$ cat src/rtl/my_div_seq.sv
// Sequential 32-bit signed divider: restoring shift/subtract on operand magnitudes,
// one quotient bit per clock, signs re-applied when the last bit is produced.
module my_div_seq (
   input  logic        clock,
   input  logic        reset_n,
   input  logic [31:0] data_operandA,
   input  logic [31:0] data_operandB,
   input  logic        ctrl_DIV,
   output logic [31:0] data_result,
   output logic [31:0] data_remainder,
   output logic        data_exception,
   output logic        data_resultRDY
);

   typedef enum logic [1:0] {IDLE, RUN, DONE} state_t;

   state_t      state, state_nxt;
   logic [31:0] a_q, b_q;
   logic [31:0] b_mag;
   logic [31:0] quo, rem;
   logic [4:0]  count;

   logic        div_zero;
   logic        last_iter;
   logic [32:0] rem_sh, diff;
   logic [31:0] quo_nxt, rem_nxt;
   logic [31:0] q_fin, r_fin;
   logic        ovf;

   function automatic logic [31:0] mag(input logic [31:0] v);
      return v[31] ? -v : v;
   endfunction

   assign div_zero  = (data_operandB == 32'd0);
   assign last_iter = (state == RUN) && (count == 5'd31);

   // One restoring step; the 33-bit difference's sign bit is the borrow.
   always_comb begin
      rem_sh  = {rem, quo[31]};
      diff    = rem_sh - {1'b0, b_mag};
      quo_nxt = {quo[30:0], 1'b0};
      rem_nxt = rem_sh[31:0];
      if (!diff[32]) begin
         quo_nxt = {quo[30:0], 1'b1};
         rem_nxt = diff[31:0];
      end
   end

   assign q_fin = (a_q[31] ^ b_q[31]) ? -quo_nxt : quo_nxt;
   assign r_fin = a_q[31] ? -rem_nxt : rem_nxt;
   assign ovf   = (a_q == 32'h8000_0000) && (b_q == 32'hFFFF_FFFF);

   always_ff @(posedge clock or negedge reset_n) begin
      if (!reset_n) state <= IDLE;
      else          state <= state_nxt;
   end

   // NOTE: every variable assigned here gets a default first, so no latch is inferred.
   always_comb begin
      state_nxt = state;
      if (ctrl_DIV) begin
         state_nxt = div_zero ? DONE : RUN;
      end else begin
         case (state)
            IDLE:    state_nxt = IDLE;
            RUN:     if (last_iter) state_nxt = DONE;
            DONE:    state_nxt = IDLE;
            default: state_nxt = IDLE;
         endcase
      end
   end

   // NOTE: clocked state uses non-blocking assignments so all registers see pre-edge values.
   always_ff @(posedge clock or negedge reset_n) begin
      if (!reset_n) begin
         a_q            <= '0;
         b_q            <= '0;
         b_mag          <= '0;
         quo            <= '0;
         rem            <= '0;
         count          <= '0;
         data_result    <= '0;
         data_remainder <= '0;
         data_exception <= 1'b0;
         data_resultRDY <= 1'b0;
      end else begin
         // The valid pulse trails the single DONE cycle by one edge.
         data_resultRDY <= (state == DONE);
         if (ctrl_DIV) begin
            a_q   <= data_operandA;
            b_q   <= data_operandB;
            quo   <= mag(data_operandA);
            b_mag <= mag(data_operandB);
            rem   <= '0;
            count <= '0;
            if (div_zero) begin
               data_result    <= '0;
               data_remainder <= data_operandA;
               data_exception <= 1'b1;
            end
         end else if (state == RUN) begin
            quo   <= quo_nxt;
            rem   <= rem_nxt;
            count <= count + 5'd1;
            if (last_iter) begin
               data_result    <= q_fin;
               data_remainder <= r_fin;
               data_exception <= ovf;
            end
         end
      end
   end

endmodule

$ cat config.mk
export PLATFORM = asap7
export DESIGN_NAME = my_div_seq
export DESIGN_NICKNAME = d
export VERILOG_FILES = /design/src/rtl/my_div_seq.sv
export SDC_FILE = /design/constraint.sdc
export NUM_CORES = 1
export LEC_CHECK = 0
export ABC_CLOCK_PERIOD_IN_PS = 643
export CAP_MARGIN = 20
export CORE_MARGIN = 2.5
export CORE_UTILIZATION = 45
export CORNER = TC
export CTS_CLUSTER_SIZE = 40
export DETAILED_ROUTE_END_ITERATION = 12
export DONT_BUFFER_PORTS = 1
export GPL_ROUTABILITY_DRIVEN = 0
export SLEW_MARGIN = 20
export SYNTH_ARGS = -nofsm -noshare
export SYNTH_HDL_FRONTEND = slang
export SYNTH_SLANG_ARGS = --single-unit
$ cat constraint.sdc
# times in ps, capacitances in fF
create_clock -name clock -period 643 [get_ports clock]
set_input_delay 96.45 -clock clock [delete_from_list [all_inputs] [get_ports clock]]
set_output_delay 96.45 -clock clock [all_outputs]
set_load 1 [all_outputs]
==> implementation parameters <==
Parameter                              Value

Run status
  Run status ... completed

Detailed routing
  Vias per cell ... 8.29
  Drt wl/cell ... ~3.0 um
  Number of remaining DRC errors ... 0
  Antenna violation net count after detailed routing ... 0
  TritonRoute pass-1 iters ... 4
  Starting DRT DRC Count ... approximately 370
  Vias after detailed routing ... around 18000
  Aggregate routed wire length ... between 6 and 7 mm

Layout
  Synth-to-layout area growth ... 9.56%
  Final standard cell count with taps included and fillers excluded ... around 2200
  Register area ... roughly 88 um2
  Share of cells above drive strength 1 ... a little under a third
  Commonest cells after routing, fill and taps aside ... DFFASRHQNx1_ASAP7_75t_R (232), TIEHIx1_ASAP7_75t_R (232), AO21x1_ASAP7_75t_R (177)
  Final nets ... roughly 2100
  Finished Core Util ... around half
  Footprint of the multi-input gates ... ~140 um2
  Antenna diodes ... 0
  Fill cells ... roughly 2800

Power
  Power Dens Cells ... roughly 5200 nW/um2
  Static leakage ... between 150 and 200 nW
  Total power of the final layout ... between 1 and 1.5 mW
  Worst vdd ir ... approximately 0.0021 V

Floorplanning
  Die outline area ... 804 um2
  I/O pin cnt ... 133
  Placement Rows ... 85
  Y dimension of the die ... between 20 and 30 um
  Die span in x ... about 28 um
  Starting utilization of the core area ... between 40% and 50%
  Area of the placeable core ... 534 um2

Yosys
  Post-Synthesis Mean Instance Area ... around 0.14 um2
  Share of the yosys chip area belonging to registers ... a little over a third
  Netlist cell types ... 43
  Area of the mapped netlist ... about 250 um2
  Most used DFF post-synth ... DFFASRHQNx1_ASAP7_75t_R
  Share of synthesized registers carrying an async set or reset ... between 90% and 100%
  Syn Inst Count ... 1799
  Flip-flop and latch count after synthesis ... around 230
  Yosys warnings ... 1

Global routing
  GRT Util Overall ... between 9 and 10%
  Largest net degree at the start of global routing ... around 220
  Via count of the first global-routing pass ... 15906
  Total congestion overflow after global routing ... 0
  Global-route wire length before repair ... ~9.7 mm

CTS
  Clock-pin slew on the worst setup and hold paths ... roughly 17 ps
  CTS Buffer Depth ... 3
  CTS Buf Count ... 15
  Latest clock arrival within the worst-skew pair ... about 84 ps
  Clock root buffer master ... BUFx8_ASAP7_75t_R
  TritonCTS clock tree ... done
  Number of clock sinks ... around 230
  Total number of H-tree levels ... 1

Critical path
  Crit Path Class ... register to register
  WP depth ... 16
  Worst endpoint data arrival time ... roughly 700 ps
  Startpoint type of the worst setup path ... register
  Largest fanout on the critical path ... 11
  Crit. End Element ... register
  Max stage delay on crit path ... roughly 80 ps
  Worst reg2reg path depth ... 16
  Kind of cell adding the most delay to the critical path ... compound AO/OA/AOI/OAI gates
  Bufs and invs on worst path ... 2
  Cell Chain, Critical Path ... XNOR2x2 > AND2x2 > AND2x2 > OA211x2 > AO21x1 > OA21x2 > BUFx3 > AO221x1 > OR4x1 > OA211x2 > BUFx3 > AND5x1 > AO21x1 > NAND2x1 > XNOR2x2 > AO221x1
  Data required time at the worst endpoint ... approximately 720 ps
  Critical path's slowest cell ... DFFASRHQNx1_ASAP7_75t_R

Timing
  Measured slew at the worst slew-check pin ... ~270 ps
  Worst clock skew on the final layout ... approximately 7.8 ps
  Minimum clock period after layout ... 633 ps
  Number of setup violations in the final report ... 0
  RSZ-0062 raised after global routing ... no
  Final critical-path setup slack ... slightly below 10 ps
  Final hold violation count ... 0
  Final slew viol count ... 0
  Worst slew margin relative to its limit ... about 16%
  Fin crit share ... 98.5%
  Fmax achieved ... around 1600 MHz

Flow run
  # Max-Cap Violations ... 0

Worst hold path
  Min-delay worst type ... primary input to async pin

Placement
  Number of port buffers ... 0
  Post-placement worst setup slack ... -13.7 ps
  Placed Cells ... 2181
  HPWL after detailed placement ... 5.15 mm
flip-flops by register name (all words and copies together) (netlist names):
| name | flops |
|---|---|
| a_q | 32 |
| b_mag | 31 |
| b_q | 32 |
| count | 5 |
| data_exception | 1 |
| data_remainder | 32 |
| data_result | 32 |
| data_resultRDY | 1 |
| quo | 32 |
| rem | 32 |
| state | 2 |
final timing paths:
path                                   from                 end  slack (ps)
max in group asynchronous           reset_n             rem[10]         488
min in group clock         data_operandB[1]              b_q[1]          14
min reg2reg                 data_result[22]     data_result[22]          56
max                                 rem[17]  data_remainder[24]          10
max reg2reg                         rem[17]  data_remainder[24]          10
min                                 reset_n     data_result[15]           6
synth_stat cells, types with 10 or more instances:
library cell | count | area share [%]
DFFASRHQNx1_ASAP7_75t_R | 232 | 36
AO21x1_ASAP7_75t_R | 178 | 6.3
INVx1_ASAP7_75t_R | 170 | 3.0
XNOR2x2_ASAP7_75t_R | 134 | 8.8
NAND2x1_ASAP7_75t_R | 122 | 4.3
AND2x2_ASAP7_75t_R | 94 | 3.4
BUFx2_ASAP7_75t_R | 93 | 2.8
OA21x2_ASAP7_75t_R | 90 | 3.7
OA211x2_ASAP7_75t_R | 85 | 4.0
AND3x1_ASAP7_75t_R | 74 | 2.6
OR3x1_ASAP7_75t_R | 74 | 2.6
NOR2x1_ASAP7_75t_R | 59 | 2.1
OAI21x1_ASAP7_75t_R | 56 | 2.7
AOI21x1_ASAP7_75t_R | 43 | 2.0
AND4x1_ASAP7_75t_R | 42 | 1.7
OAI22x1_ASAP7_75t_R | 38 | 2.3
XOR2x2_ASAP7_75t_R | 32 | 2.1
OR2x2_ASAP7_75t_R | 27 | 0.96
OR4x1_ASAP7_75t_R | 27 | 1.1
AO22x1_ASAP7_75t_R | 17 | 0.91
AO221x1_ASAP7_75t_R | 15 | 0.89
AO32x1_ASAP7_75t_R | 13 | 0.62
MAJx2_ASAP7_75t_R | 12 | 0.64
AND5x1_ASAP7_75t_R | 10 | 0.48
OR5x1_ASAP7_75t_R | 10 | 0.48
what timing repair did:
item                                   CTS  global route
endpoints found under the hold margin    7            15
hold buffers                             2             1
gates resized for setup                  0             0
setup buffers                            0             6
setup endpoints to repair                0             2
area by class of cell:
cell class / count / area share [%]
Inverter: 171 / 2.81
Tap cell: 170 / 1.84
Timing Repair Buffer: 94 / 3.69
Multi-Input combinational cell: 1294 / 53.0
Sequential cell: 232 / 32.7
Clock buffer: 19 / 1.82
Tie cell: 232 / 3.77
Clock inverter: 5 / 0.342
report_power, final:
part           total, mW  switching, mW  internal, mW
clock network      0.323          0.159         0.164
registers          0.433         0.0479         0.385
logic              0.655          0.329         0.325
routing by layer:
metal  share of wire, %  vias up  global-route usage [%]  wire length (um)
M4                   10      139                    2.40               690
M1                    -     6542                       -                 -
M6                    0        0                       0                 0
M3                   49     1176                    20.1              3280
M5                  4.0        0                    2.40               268
M7                    0        -                       0                 0
M2                   37    10525                    22.0              2450
metrics by stage:
| stage | hold slack (ps) | instance area [um2] | TNS (ps) |
|---|---|---|---|
| 3_5_place_dp | 56.3 | 261 | -13.7 |
| 3_3_place_gp | 55.5 | 261 | -12.6 |
| 2_1_floorplan | 53.5 | 256 | -72.1 |
| 4_1_cts | 4.81 | 267 | 0 |
| 5_1_grt | 2.60 | 269 | 0 |
| 6_report | 5.99 | 269 | 0 |
cell families after synthesis:
family | Yosys count | synth area share [%]
adders and majority gates | 13 | 0.725
AOI/OAI and AO/OA | 564 | 25.8
xor gates and xnor gates | 166 | 10.8
buffers and inverters | 272 | 6.18
and+or+nand+nor | 551 | 20.6
DFF | 232 | 35.8
other | 1 | 0.0178
Note: power is estimated with default switching activity, not from simulation.
